### src/rtl/sram_arb_pkg.sv
// -----------------------------------------------------------------------------
// sram_arb_pkg
// Shared types and constants for the two-requester arbiter/sequencer that sits
// in front of one 16-bit x 256-word single-port OpenRAM macro.
//   - arb_state_e : sequencer state (zero-fill, then normal arbitration)
//   - owner_e     : which requester issued a read
//   - SRAM_DW / SRAM_AW : macro word and address widths
//   - SRAM_RD_LAT : cycles from read grant to the read-data strobe
// -----------------------------------------------------------------------------
package sram_arb_pkg;

    localparam int SRAM_DW     = 16;
    localparam int SRAM_AW     = 8;
    localparam int SRAM_RD_LAT = 2;

    typedef enum logic {
        INIT = 1'b0,
        RUN  = 1'b1
    } arb_state_e;

    typedef enum logic {
        OWN_A = 1'b0,
        OWN_B = 1'b1
    } owner_e;

endpackage : sram_arb_pkg

### src/rtl/sram_rd_tag_pipe.sv
// -----------------------------------------------------------------------------
// sram_rd_tag_pipe
// Valid+owner shift register that follows each read from grant to data return.
// A tag is pushed in the grant cycle and advances one stage per clock.
//   clk0, rst        : clock, asynchronous active-high reset (clears all valids)
//   push_valid       : a read was granted this cycle
//   push_owner       : requester that owns that read
//   cap_valid/owner  : tag in the second-to-last stage; the macro's dout is
//                      valid for this tag, so the parent captures it now
//   out_valid/owner  : tag in the last stage; this is the read-data strobe
// DEPTH must be at least 2.
// -----------------------------------------------------------------------------
module sram_rd_tag_pipe
    import sram_arb_pkg::*;
#(
    parameter int DEPTH = SRAM_RD_LAT
)
(
    input  logic   clk0,
    input  logic   rst,
    input  logic   push_valid,
    input  owner_e push_owner,
    output logic   cap_valid,
    output owner_e cap_owner,
    output logic   out_valid,
    output owner_e out_owner
);

    logic [DEPTH-1:0] valid_r;
    owner_e           owner_r [DEPTH];

    // Shift the valid/owner tags one stage per cycle; reset drops every tag.
    always_ff @(posedge clk0 or posedge rst) begin
        if (rst) begin
            valid_r <= {DEPTH{1'b0}};
            for (int i = 0; i < DEPTH; i++) begin
                owner_r[i] <= OWN_A;
            end
        end else begin
            valid_r    <= {valid_r[DEPTH-2:0], push_valid};
            owner_r[0] <= push_owner;
            for (int i = 1; i < DEPTH; i++) begin
                owner_r[i] <= owner_r[i-1];
            end
        end
    end

    assign cap_valid = valid_r[DEPTH-2];
    assign cap_owner = owner_r[DEPTH-2];
    assign out_valid = valid_r[DEPTH-1];
    assign out_owner = owner_r[DEPTH-1];

endmodule : sram_rd_tag_pipe

### src/rtl/sram_arb_16_256.sv
// -----------------------------------------------------------------------------
// sram_arb_16_256
// Arbiter and sequencer for one single-RW-port 16x256 OpenRAM macro used as a
// DNN layer buffer. After reset it zero-fills the whole macro, then grants the
// port to requester A or B each cycle and returns registered read data tagged
// to the requester that issued the read (2 cycles after the grant).
//
// Build option:
//   SRAM_ARB_RR_EN defined   : round-robin on conflicts (1-bit pointer)
//   SRAM_ARB_RR_EN undefined : fixed priority, A always wins a conflict
//
// Ports:
//   clk0                : clock (also clocks the macro)
//   rst                 : asynchronous active-high reset
//   a_req/a_we/a_addr/a_wdata : requester A access (we=1 write, 0 read)
//   a_gnt               : combinational accept for A this cycle
//   a_rvalid/a_rdata    : registered read-data strobe and data for A
//   b_*                 : same set for requester B
//   sram_csb0/web0/addr0/din0 : macro control/address/data (csb/web active low)
//   sram_dout0          : macro read data
//   init_done           : high once the zero-fill has finished
// -----------------------------------------------------------------------------
module sram_arb_16_256
    import sram_arb_pkg::*;
#(
    parameter int DATA_WIDTH = SRAM_DW,
    parameter int ADDR_WIDTH = SRAM_AW
)
(
    input  logic                  clk0,
    input  logic                  rst,

    input  logic                  a_req,
    input  logic                  a_we,
    input  logic [ADDR_WIDTH-1:0] a_addr,
    input  logic [DATA_WIDTH-1:0] a_wdata,
    output logic                  a_gnt,
    output logic                  a_rvalid,
    output logic [DATA_WIDTH-1:0] a_rdata,

    input  logic                  b_req,
    input  logic                  b_we,
    input  logic [ADDR_WIDTH-1:0] b_addr,
    input  logic [DATA_WIDTH-1:0] b_wdata,
    output logic                  b_gnt,
    output logic                  b_rvalid,
    output logic [DATA_WIDTH-1:0] b_rdata,

    output logic                  sram_csb0,
    output logic                  sram_web0,
    output logic [ADDR_WIDTH-1:0] sram_addr0,
    output logic [DATA_WIDTH-1:0] sram_din0,
    input  logic [DATA_WIDTH-1:0] sram_dout0,

    output logic                  init_done
);

    localparam logic [ADDR_WIDTH-1:0] CNT_LAST = {ADDR_WIDTH{1'b1}};
    localparam logic [ADDR_WIDTH-1:0] CNT_ONE  = {{(ADDR_WIDTH-1){1'b0}}, 1'b1};

    arb_state_e            state_r;
    arb_state_e            state_nxt_s;
    logic [ADDR_WIDTH-1:0] cnt_r;
    logic                  init_done_r;

    logic                  contend_s;
    logic                  a_wins_s;
    logic                  a_gnt_s;
    logic                  b_gnt_s;

    logic                  sram_csb_s;
    logic                  sram_web_s;
    logic [ADDR_WIDTH-1:0] sram_addr_s;
    logic [DATA_WIDTH-1:0] sram_din_s;
    logic [ADDR_WIDTH-1:0] addr_last_r;
    logic [DATA_WIDTH-1:0] din_last_r;

    logic                  rd_push_s;
    owner_e                rd_owner_s;
    logic                  cap_valid_s;
    owner_e                cap_owner_s;
    logic                  out_valid_s;
    owner_e                out_owner_s;

    logic [DATA_WIDTH-1:0] a_rdata_r;
    logic [DATA_WIDTH-1:0] b_rdata_r;

    // -------------------------------------------------------------------------
    // Sequencer: INIT sweeps every address once, then RUN forever.
    // -------------------------------------------------------------------------

    // Next-state logic: leave INIT right after the last address is issued.
    always_comb begin
        state_nxt_s = state_r;
        case (state_r)
            INIT: begin
                if (cnt_r == CNT_LAST) begin
                    state_nxt_s = RUN;
                end else begin
                    state_nxt_s = INIT;
                end
            end
            RUN: begin
                state_nxt_s = RUN;
            end
            default: begin
                state_nxt_s = INIT;
            end
        endcase
    end

    // State register, fill counter and the init_done flag.
    always_ff @(posedge clk0 or posedge rst) begin
        if (rst) begin
            state_r     <= INIT;
            cnt_r       <= {ADDR_WIDTH{1'b0}};
            init_done_r <= 1'b0;
        end else begin
            state_r     <= state_nxt_s;
            init_done_r <= (state_nxt_s == RUN);
            if (state_r == INIT) begin
                cnt_r <= cnt_r + CNT_ONE;
            end
        end
    end

    // -------------------------------------------------------------------------
    // Arbitration
    // -------------------------------------------------------------------------
    assign contend_s = (state_r == RUN) && a_req && b_req;

`ifdef SRAM_ARB_RR_EN
    owner_e rr_ptr_r;

    // Round-robin pointer: after a contended grant it names the loser.
    always_ff @(posedge clk0 or posedge rst) begin
        if (rst) begin
            rr_ptr_r <= OWN_A;
        end else if (contend_s) begin
            rr_ptr_r <= a_wins_s ? OWN_B : OWN_A;
        end
    end

    assign a_wins_s = (rr_ptr_r == OWN_A);
`else
    assign a_wins_s = 1'b1;
`endif

    // Grant decode; nothing is granted while the fill is running.
    always_comb begin
        a_gnt_s = 1'b0;
        b_gnt_s = 1'b0;
        if (state_r == RUN) begin
            a_gnt_s = a_req && (!b_req || a_wins_s);
            b_gnt_s = b_req && (!a_req || !a_wins_s);
        end else begin
            a_gnt_s = 1'b0;
            b_gnt_s = 1'b0;
        end
    end

    // -------------------------------------------------------------------------
    // Macro port mux. When idle the address/data lines hold their last value
    // so the macro inputs do not toggle needlessly.
    // -------------------------------------------------------------------------

    // Drive the macro from the fill counter or the granted requester.
    always_comb begin
        sram_csb_s  = 1'b1;
        sram_web_s  = 1'b1;
        sram_addr_s = addr_last_r;
        sram_din_s  = din_last_r;
        rd_push_s   = 1'b0;
        rd_owner_s  = OWN_A;
        case (state_r)
            INIT: begin
                sram_csb_s  = 1'b0;
                sram_web_s  = 1'b0;
                sram_addr_s = cnt_r;
                sram_din_s  = {DATA_WIDTH{1'b0}};
            end
            RUN: begin
                if (a_gnt_s) begin
                    sram_csb_s  = 1'b0;
                    sram_web_s  = ~a_we;
                    sram_addr_s = a_addr;
                    sram_din_s  = a_wdata;
                    rd_push_s   = ~a_we;
                    rd_owner_s  = OWN_A;
                end else if (b_gnt_s) begin
                    sram_csb_s  = 1'b0;
                    sram_web_s  = ~b_we;
                    sram_addr_s = b_addr;
                    sram_din_s  = b_wdata;
                    rd_push_s   = ~b_we;
                    rd_owner_s  = OWN_B;
                end else begin
                    sram_csb_s  = 1'b1;
                    sram_web_s  = 1'b1;
                end
            end
            default: begin
                sram_csb_s = 1'b1;
                sram_web_s = 1'b1;
            end
        endcase
    end

    // Remember the last driven address/data for idle cycles.
    always_ff @(posedge clk0 or posedge rst) begin
        if (rst) begin
            addr_last_r <= {ADDR_WIDTH{1'b0}};
            din_last_r  <= {DATA_WIDTH{1'b0}};
        end else begin
            addr_last_r <= sram_addr_s;
            din_last_r  <= sram_din_s;
        end
    end

    // -------------------------------------------------------------------------
    // Read return path
    // -------------------------------------------------------------------------
    sram_rd_tag_pipe #(
        .DEPTH      (SRAM_RD_LAT)
    ) u_tag_pipe (
        .clk0       (clk0),
        .rst        (rst),
        .push_valid (rd_push_s),
        .push_owner (rd_owner_s),
        .cap_valid  (cap_valid_s),
        .cap_owner  (cap_owner_s),
        .out_valid  (out_valid_s),
        .out_owner  (out_owner_s)
    );

    // Capture the macro output into the owner's data register; the other
    // requester's data register keeps its value.
    always_ff @(posedge clk0 or posedge rst) begin
        if (rst) begin
            a_rdata_r <= {DATA_WIDTH{1'b0}};
            b_rdata_r <= {DATA_WIDTH{1'b0}};
        end else if (cap_valid_s) begin
            if (cap_owner_s == OWN_A) begin
                a_rdata_r <= sram_dout0;
            end else begin
                b_rdata_r <= sram_dout0;
            end
        end
    end

    assign a_gnt      = a_gnt_s;
    assign b_gnt      = b_gnt_s;
    assign a_rvalid   = out_valid_s && (out_owner_s == OWN_A);
    assign b_rvalid   = out_valid_s && (out_owner_s == OWN_B);
    assign a_rdata    = a_rdata_r;
    assign b_rdata    = b_rdata_r;
    assign sram_csb0  = sram_csb_s;
    assign sram_web0  = sram_web_s;
    assign sram_addr0 = sram_addr_s;
    assign sram_din0  = sram_din_s;
    assign init_done  = init_done_r;

endmodule : sram_arb_16_256

### config.mk
export PLATFORM = asap7
export DESIGN_NAME = sram_arb_16_256
export DESIGN_NICKNAME = d
export VERILOG_FILES = /design/src/rtl/sram_arb_pkg.sv /design/src/rtl/sram_rd_tag_pipe.sv /design/src/rtl/sram_arb_16_256.sv
export SDC_FILE = /design/constraint.sdc
export NUM_CORES = 1
export LEC_CHECK = 0
export BUFFER_PORTS_ARGS = -buffer_cell BUFx4_ASAP7_75t_R
export CAP_MARGIN = 20
export CORE_ASPECT_RATIO = 1.5
export CORE_MARGIN = 1
export CORE_UTILIZATION = 55
export CORNER = TC
export CTS_BUF_LIST = BUFx16f_ASAP7_75t_R
export DETAILED_ROUTE_END_ITERATION = 12
export PLACE_DENSITY = 0.82
export SETUP_SLACK_MARGIN = 50.0
export SLEW_MARGIN = 20
export SYNTH_ARGS = -nofsm -noshare
export SYNTH_HDL_FRONTEND = slang
export SYNTH_HIERARCHICAL = 1
export SYNTH_MINIMUM_KEEP_SIZE = 0
export SYNTH_SLANG_ARGS = --single-unit
### constraint.sdc
# times in ps, capacitances in fF
create_clock -name clk0 -period 339 [get_ports clk0]
set_clock_uncertainty 10 [all_clocks]
set_input_delay 16.95 -clock clk0 [delete_from_list [all_inputs] [get_ports clk0]]
set_output_delay 16.95 -clock clk0 [all_outputs]
set_load 3 [all_outputs]
### asap7_excerpts/config.mk
# Some lines of asap7/config.mk
# The design's config.mk overrides what is set with ?=.
export DONT_USE_CELLS          = *x1p*_ASAP7* *xp*_ASAP7*
export DONT_USE_CELLS          += SDF* ICG*
export IO_PLACER_H             ?= M4
export IO_PLACER_V             ?= M5
export PLACE_DENSITY ?= 0.60
export MIN_ROUTING_LAYER       ?= M2
export MIN_CLK_ROUTING_LAYER   ?= M4
export MAX_ROUTING_LAYER       ?= M7
### asap7_excerpts/tech.lef
# Some lines of asap7/lef/asap7_tech_1x_201209.lef
LAYER M2
  TYPE ROUTING ;
  DIRECTION HORIZONTAL ;
  WIDTH 0.018 ;
  PITCH 0.045 0.036 ;
END M2
LAYER M3
  TYPE ROUTING ;
  DIRECTION VERTICAL ;
  PITCH 0.036 ;
  WIDTH 0.018 ;
END M3
LAYER M4
  TYPE ROUTING ;
  DIRECTION HORIZONTAL ;
  PITCH 0.048 ;
  WIDTH 0.024 ;
END M4
LAYER M5
  TYPE ROUTING ;
  DIRECTION VERTICAL ;
  PITCH 0.048 ;
  WIDTH 0.024 ;
END M5
LAYER M6
  TYPE ROUTING ;
  DIRECTION HORIZONTAL ;
  PITCH 0.064 ;
  WIDTH 0.032 ;
END M6
LAYER M7
  TYPE ROUTING ;
  DIRECTION VERTICAL ;
  PITCH 0.064 ;
  WIDTH 0.032 ;
  TYPE ROUTING ;
  DIRECTION VERTICAL ;
END M7
# Some lines of asap7/lef/asap7sc7p5t_28_R_1x_220121a.lef
SITE asap7sc7p5t
  CLASS CORE ;
  SIZE 0.054 BY 0.270 ;
END asap7sc7p5t
### asap7_excerpts/setRC.tcl
# Some lines of asap7/setRC.tcl
# kohm/um and fF/um, for estimates until the routed wires are extracted.
set_layer_rc -layer M2 -resistance 4.62311E-02 -capacitance 1.84542E-01
set_layer_rc -layer M3 -resistance 3.63251E-02 -capacitance 1.53955E-01
set_layer_rc -layer M4 -resistance 2.03083E-02 -capacitance 1.89434E-01
set_layer_rc -layer M5 -resistance 1.93005E-02 -capacitance 1.71593E-01
set_layer_rc -layer M6 -resistance 1.18619E-02 -capacitance 1.76146E-01
set_layer_rc -layer M7 -resistance 1.25311E-02 -capacitance 1.47030E-01
set_wire_rc -signal -resistance 3.23151E-02 -capacitance 1.73323E-01
set_wire_rc -clock -resistance 5.13971E-02 -capacitance 1.44549E-01
### asap7_excerpts/cells.lib
/* An excerpt, not the whole library; the values are those that the flow read. Cells: for some kinds
   of gate, the type with the most total area after synthesis. It also covers part of the worst
   setup path after layout. Delay tables are given for some arcs of that path, cut to the rows and
   columns near its slews and loads. Where several tables fit an arc's edges, the slowest sets its
   delay; tables that set no delay on this path are left out. Units and nominal conditions, the same
   in each file, are given once. Other cells, attributes and tables are omitted. */
/* asap7/lib/NLDM/asap7sc7p5t_AO_RVT_TT_nldm_211120.lib.gz */
library (asap7sc7p5t_AO_RVT_TT_nldm_211120) {
  delay_model : table_lookup;
  capacitive_load_unit (1,ff);
  leakage_power_unit : "1pW";
  time_unit : "1ps";
  voltage_unit : "1V";
  nom_temperature : 25;
  nom_voltage : 0.7;
  operating_conditions (PVT_0P7V_25C) {
    process : 1;
    temperature : 25;
    voltage : 0.7;
  }
  lu_table_template (delay_template_7x7_x1) {
    variable_1 : input_net_transition;
    variable_2 : total_output_net_capacitance;
  }
  cell (AO221x1_ASAP7_75t_R) {
    area : 0.1458;
    pin (Y) {
      direction : output;
      function : "(A1 * A2) + (B1 * B2) + (C)";
      max_capacitance : 46.08;
      timing () {
        related_pin : "A2";
        timing_sense : positive_unate;
        timing_type : combinational;
        when : "(A1 * B1 * !B2 * !C)";
        cell_fall (delay_template_7x7_x1) {
          index_1 ("5, 10, 20, 40");
          index_2 ("0.72, 1.44");
          values ( \
            "29.4369, 33.0056", \
            "30.7324, 34.3262", \
            "32.96, 36.5586", \
            "36.8443, 40.4554" \
          );
        }
      }
    }
    pin (A1) {
      direction : input;
      capacitance : 0.47191;
    }
    pin (A2) {
      direction : input;
      capacitance : 0.437606;
    }
    pin (B1) {
      direction : input;
      capacitance : 0.517836;
    }
    pin (B2) {
      direction : input;
      capacitance : 0.484954;
    }
    pin (C) {
      direction : input;
      capacitance : 0.481658;
    }
  }
}
/* asap7/lib/NLDM/asap7sc7p5t_INVBUF_RVT_TT_nldm_220122.lib.gz */
library (asap7sc7p5t_INVBUF_RVT_TT_nldm_211120) {
  lu_table_template (delay_template_7x7_x1) {
    variable_1 : input_net_transition;
    variable_2 : total_output_net_capacitance;
  }
  cell (BUFx10_ASAP7_75t_R) {
    area : 0.20412;
    pin (Y) {
      direction : output;
      function : "A";
      max_capacitance : 368.64;
      timing () {
        related_pin : "A";
        timing_sense : positive_unate;
        timing_type : combinational;
        cell_fall (delay_template_7x7_x1) {
          index_1 ("10, 20");
          index_2 ("11.52, 23.04, 46.08");
          values ( \
            "26.4885, 31.3623, 39.8417", \
            "30.1376, 35.0221, 43.5095" \
          );
        }
      }
    }
    pin (A) {
      direction : input;
      capacitance : 1.20694;
    }
  }
  cell (BUFx4_ASAP7_75t_R) {
    area : 0.10206;
    pin (Y) {
      direction : output;
      function : "A";
      max_capacitance : 184.32;
      timing () {
        related_pin : "A";
        timing_sense : positive_unate;
        timing_type : combinational;
        cell_fall (delay_template_7x7_x1) {
          index_1 ("10, 20");
          index_2 ("2.88, 5.76");
          values ( \
            "27.8941, 31.5193", \
            "31.4725, 35.1102" \
          );
        }
      }
    }
    pin (A) {
      direction : input;
      capacitance : 0.538751;
    }
  }
  cell (INVx1_ASAP7_75t_R) {
    area : 0.04374;
    pin (Y) {
      direction : output;
      function : "!A";
      max_capacitance : 46.08;
      timing () {
        related_pin : "A";
        timing_sense : negative_unate;
        timing_type : combinational;
        cell_fall (delay_template_7x7_x1) {
          index_1 ("20, 40");
          index_2 ("0.72, 1.44");
          values ( \
            "10.1061, 13.3743", \
            "13.269, 17.8226" \
          );
        }
      }
    }
    pin (A) {
      direction : input;
      capacitance : 0.619928;
    }
  }
}
/* asap7/lib/NLDM/asap7sc7p5t_OA_RVT_TT_nldm_211120.lib.gz */
library (asap7sc7p5t_OA_RVT_TT_nldm_211120) {
  cell (OA21x2_ASAP7_75t_R) {
    area : 0.10206;
    leakage_power () {
      value : 177.822;
    }
    pin (Y) {
      direction : output;
      function : "(A1 * B) + (A2 * B)";
      max_capacitance : 92.16;
    }
    pin (A1) {
      direction : input;
      capacitance : 0.554684;
    }
    pin (A2) {
      direction : input;
      capacitance : 0.584891;
    }
    pin (B) {
      direction : input;
      capacitance : 0.572654;
    }
  }
}
/* asap7/lib/NLDM/asap7sc7p5t_SEQ_RVT_TT_nldm_220123.lib */
library (asap7sc7p5t_SEQ_RVT_TT_nldm_220123) {
  lu_table_template (delay_template_7x7) {
    variable_1 : input_net_transition;
    variable_2 : total_output_net_capacitance;
  }
  cell (DFFASRHQNx1_ASAP7_75t_R) {
    area : 0.37908;
    leakage_power () {
      value : 288.555;
    }
    pin (QN) {
      direction : output;
      function : "IQN";
      max_capacitance : 46.08;
      timing () {
        related_pin : "CLK";
        timing_sense : non_unate;
        timing_type : rising_edge;
        cell_rise (delay_template_7x7) {
          index_1 ("5, 10, 20");
          index_2 ("0.72, 1.44, 2.88");
          values ( \
            "51.286, 56.4726, 65.0016", \
            "53.0107, 58.1956, 66.7304", \
            "56.3661, 61.5683, 70.0939" \
          );
        }
      }
    }
    pin (CLK) {
      direction : input;
      capacitance : 0.462899;
    }
    pin (D) {
      direction : input;
      capacitance : 0.561679;
    }
    pin (RESETN) {
      direction : input;
      capacitance : 0.73979;
    }
    pin (SETN) {
      direction : input;
      capacitance : 1.07945;
    }
    ff (IQN,IQNN) {
      clear : "!SETN";
      clocked_on : "CLK";
      next_state : "!D";
      preset : "!RESETN";
    }
  }
}
/* asap7/lib/NLDM/asap7sc7p5t_SIMPLE_RVT_TT_nldm_211120.lib.gz */
library (asap7sc7p5t_SIMPLE_RVT_TT_nldm_211120) {
  lu_table_template (delay_template_7x7_x1) {
    variable_1 : input_net_transition;
    variable_2 : total_output_net_capacitance;
  }
  cell (AND2x2_ASAP7_75t_R) {
    area : 0.08748;
    pin (Y) {
      direction : output;
      function : "(A * B)";
      max_capacitance : 92.16;
      timing () {
        related_pin : "A";
        timing_sense : positive_unate;
        timing_type : combinational;
        cell_fall (delay_template_7x7_x1) {
          index_1 ("40, 80, 160");
          index_2 ("1.44, 2.88, 5.76");
          values ( \
            "32.0602, 35.2617, 40.5906", \
            "42.0096, 45.4473, 51.0381", \
            "56.0245, 59.8294, 65.762" \
          );
        }
      }
    }
    pin (A) {
      direction : input;
      capacitance : 0.483326;
    }
    pin (B) {
      direction : input;
      capacitance : 0.526322;
    }
  }
  cell (NAND2x1_ASAP7_75t_R) {
    area : 0.08748;
    leakage_power () {
      value : 91.2355;
    }
    pin (Y) {
      direction : output;
      function : "(!A) + (!B)";
      max_capacitance : 46.08;
    }
    pin (A) {
      direction : input;
      capacitance : 0.990183;
    }
    pin (B) {
      direction : input;
      capacitance : 0.990331;
    }
  }
  cell (NOR2x1_ASAP7_75t_R) {
    area : 0.08748;
    leakage_power () {
      value : 82.0628;
    }
    pin (Y) {
      direction : output;
      function : "(!A * !B)";
      max_capacitance : 46.08;
    }
    pin (A) {
      direction : input;
      capacitance : 1.00136;
    }
    pin (B) {
      direction : input;
      capacitance : 1.01718;
    }
  }
  cell (OR3x1_ASAP7_75t_R) {
    area : 0.08748;
    leakage_power () {
      value : 98.7865;
    }
    pin (Y) {
      direction : output;
      function : "(A) + (B) + (C)";
      max_capacitance : 46.08;
    }
    pin (A) {
      direction : input;
      capacitance : 0.591509;
    }
    pin (B) {
      direction : input;
      capacitance : 0.553062;
    }
    pin (C) {
      direction : input;
      capacitance : 0.553348;
    }
  }
}
* The excerpt's cells in the synthesized netlist
** Instances and area
- DFFASRHQNx1 :: number 69, area 26.157 um^2
- OA21x2 :: number 32, area 3.266 um^2
- OR3x1 :: number 37, area 3.237 um^2
- NAND2x1 :: number 24, area 2.100 um^2
- NOR2x1 :: number 21, area 1.837 um^2
- INVx1 :: number 41, area 1.793 um^2
- AND2x2 :: number 20, area 1.750 um^2
- AO221x1 :: number 2, area 0.292 um^2
- other types (15) :: number 83, area 8.996 um^2
- total :: number 329, area 49.426 um^2

* Slew, load and delay along the final worst setup path
Loads are pin plus wire capacitance. Wire resistance can move a delay away from a plain table lookup.
** Launch
- Path kind :: register to output
- Clock arrival at the launching flip-flop :: 46.0 ps
** Arcs
- DFFASRHQNx1 :: timing arc CLK to QN, edge in and out rise to rise, wire delay to the input 0.0 ps, input transition 9.8 ps, fanout 2, load capacitance 1.67 fF, arc delay 59.4 ps, arrival at the output 105.5 ps
- INVx1 :: timing arc A to Y, edge in and out rise to fall, wire delay to the input 0.2 ps, input transition 28.6 ps, fanout 1, load capacitance 1.27 fF, arc delay 14.4 ps, arrival at the output 120.0 ps
- BUFx10 :: timing arc A to Y, edge in and out fall to fall, wire delay to the input 0.1 ps, input transition 15.6 ps, fanout 41, load capacitance 33.97 fF, arc delay 29.9 ps, arrival at the output 150.0 ps
- AND2x2 :: timing arc A to Y, edge in and out fall to fall, wire delay to the input 15.0 ps, input transition 58.3 ps, fanout 2, load capacitance 1.36 fF, arc delay 36.4 ps, arrival at the output 201.4 ps
- AO221x1 :: timing arc A2 to Y, edge in and out fall to fall, wire delay to the input 0.1 ps, input transition 11.3 ps, fanout 2, load capacitance 1.38 fF, arc delay 34.3 ps, arrival at the output 235.8 ps
- BUFx4 :: timing arc A to Y, edge in and out fall to fall, wire delay to the input 0.1 ps, input transition 16.7 ps, fanout 1, load capacitance 3.43 fF, arc delay 30.8 ps, arrival at the output 266.8 ps
** At the end point
- Arrival time :: 267.3 ps
- Data required time :: 312.0 ps
- Path slack :: 44.8 ps

==> flow_metrics.env <==
export IMPL_path_clk_slew_ps=10
export IMPL_drt_iter0_drc=99
export IMPL_p_per_area_nw_per_um2=6950
export IMPL_grt_start_max_net_pins=51
export IMPL_drv_cap=0
export IMPL_clock_latency_ps=47
export IMPL_root_buffer="BUFx16f"
export IMPL_finalSetupViolCount=0
export IMPL_ant_nets=0
export IMPL_totalWireLength_um=1150
export IMPL_cp_data_arrival_time_ps=267
export IMPL_portBuffers=132
export IMPL_fp_row_count=42
export IMPL_die_h_um=13.6
export IMPL_path_max_fanout=41
export IMPL_final_area_sq_um=73.3
export IMPL_drt_m2_wl_um=378
export IMPL_required_ps=312
export IMPL_hold_slack_ps=2.64
export IMPL_cp_slowest_cell="DFFASRHQNx1"
export IMPL_grt_first_pass_wirelength_um=1830
export IMPL_grt_pass1_vias=3743
export IMPL_slew_violations=0
export IMPL_tightest_slew_ps=137
export IMPL_start_util_pct=56.8
export IMPL_dieArea_sq_um=133
export IMPL_die_x_um=9.74
export IMPL_grt_setup_unrepaired="true"
export IMPL_slew_headroom_pct=57.3
export IMPL_area_delta_synth_final_pct=48.3
export IMPL_fin_setup_tns_ps=0
export IMPL_wl_m3_um=566
export IMPL_layout_min_cycle_time_ps=294
export IMPL_dr_pass1_iters=4
export IMPL_synth_cell_type_count=23
export IMPL_ys_ff_latch=69
export IMPL_dp_cells=594
export IMPL_synth_top_area_share_pct=52.9
export IMPL_vias=3955
export IMPL_grtUsageTotal_pct=10.8
export IMPL_clock_sinks=69
export IMPL_htreeDepth=3
export IMPL_drc=0
export IMPL_place_area_sq_um=66.9
export IMPL_path_cells="INVx1, BUFx10, AND2x2, AO221x1, BUFx4"
export IMPL_syn_area_per_cell_sq_um=0.150
export IMPL_ys_seq_area_share_pct=52.9
export IMPL_via_per_inst=6.08
export IMPL_ir_drop_v=0.00346
export IMPL_mostFrequentLayoutCells="BUFx4 (132), DFFASRHQNx1 (69), TIEHIx1 (69)"
export IMPL_core_sq_um=87.0
export IMPL_fin_crit_sh_pct=86.8
export IMPL_clock_path_buffers=2
export IMPL_drive_above_1_share_pct=49.9
export IMPL_gp_congestion=0.573
export IMPL_hold_viol=0
export IMPL_final_util_pct=84.3
export IMPL_outcome="completed"
export IMPL_crit_type="flip-flop to output pin"
export IMPL_yosys_top_cells_area="DFFASRHQNx1 (53%), OA21x2 (6.6%), OR3x1 (6.5%), OA211x2 (5.4%), NAND2x1 (4.2%)"
export IMPL_io_pins=133
export IMPL_final_nets=632
export IMPL_leakagePower_nw=65.3
export IMPL_cts_tree="built"
export IMPL_cp_end_kind="output pin"
export IMPL_globalRoute_totalOverflow=0
export IMPL_ys_warn_count=33
export IMPL_hold_path_class="input port to flip-flop"
export IMPL_synth_area_leader_cell="DFFASRHQNx1"
export IMPL_synthCells=329
export IMPL_diodes=0
export IMPL_final_common_cell="BUFx4"
export IMPL_r2r_setup_slack_ps=90
export IMPL_max_freq_mhz=3400
export IMPL_slowest_delay_ps=59
export IMPL_wl_per_cell_um=1.76
export IMPL_cts_buffers_inserted=9
export IMPL_syn_cell_area_sq_um=49.4
export IMPL_dp_hpwl_um=820
export IMPL_start_kind="flip-flop"
export IMPL_wl_m4_um=135
export IMPL_fin_cells=651
==> power by group <==
part           switching (mW)  internal (mW)  total (mW)
sequential            0.00125          0.145       0.147
combinational          0.0325         0.0393      0.0719
clock                   0.105          0.186       0.291
total                   0.138          0.371       0.510
==> per-layer routing <==
layer / global-route usage [%] / up-vias / part of all wire, %
M2: 21.3 / 2123 / 33
M4: 5.29 / 66 / 12
M1: - / 1475 / -
M7: 0 / - / 0
M5: 4.62 / 2 / 5.6
M6: 0 / 0 / 0
M3: 21.9 / 289 / 49
==> flip-flops by register name (all words and copies together), names as in the netlist <==
signal and count:
b_rdata 16, init_done 1, u_tag_pipe/out_owner 1, u_tag_pipe/cap_owner 1, u_tag_pipe/valid_r 2, cnt_r 8
a_rdata 16, din_last_r 16, addr_last_r 8
==> synthesized netlist by cell type, drive strengths merged <==
cell        n
BUF        23
OAI21       6
OR4         4
OR5         2
OA211      23
AO221       2
NOR3        1
AO21        2
OR3        37
XNOR2       2
AO32        1
XOR2        6
OAI22       6
DFFASRHQN  69
INV        46
OA21       32
TIEHI       2
NOR2       21
AND2       20
NAND2      24
==> cell families (layout without fill, tap and decap cells) <==
logic type | Yosys count | count (layout) | synth area share (%)
AO/OA/AOI/OAI | 72 | 72 | 16.4
AND/OR/NAND/NOR | 109 | 109 | 19.7
other | 2 | 69 | 0.177
flip-flops | 69 | 69 | 52.9
buffers and inverters | 69 | 240 | 8.23
XOR/XNOR | 8 | 8 | 2.60
==> critical path, delay by kind of cell, from the launching register on <==
kind	cells	cell delay [ps]
AND/OR/NAND/NOR	1	36
AO/OA/AOI/OAI	1	34
flip-flops	1	59
buffers and inverters	3	75
==> cell type report <==
class | count | area (sq um)
Sequential cell | 69 | 26.2
Multi-Input combinational cell | 189 | 19.1
Timing Repair Buffer | 178 | 17.1
Fill cell | 377 | 13.7
Tie cell | 69 | 3.02
Clock buffer | 9 | 2.89
Tap cell | 84 | 2.45
Inverter | 46 | 2.17
Clock inverter | 7 | 0.408
==> final timing paths <==
check / from / endpoint / cells past startpoint
setup reg to reg: cnt_r[0] / cnt_r[7] / 3
hold / removal: a_wdata[10] / din_last_r[10] / 2
min in group asynchronous: rst / u_tag_pipe/valid_r[0] / 4
max in group asynchronous: rst / b_rdata[6] / 4
hold reg to reg: u_tag_pipe/valid_r[0] / u_tag_pipe/valid_r[1] / 1
setup / recovery: init_done / sram_addr0[1] / 5
==> stage by stage <==
stage | total power [mW] | setup slack (ps)
6_report | 0.510 | 44.8
5_1_grt | 0.522 | 46.7
4_1_cts | 0.510 | 54.2
3_5_place_dp | 0.213 | 75.7
3_3_place_gp | 0.212 | 78.3
2_1_floorplan | 0.183 | 104
==> repair_timing <==
action | CTS | global route
setup buffers | 1 | 0
resized for setup | 0 | 2
hold buffers | 39 | 1
hold endpoints to repair | 40 | 1
endpoints found under the setup margin | 25 | 2
Power figures use the tool's default switching activity.
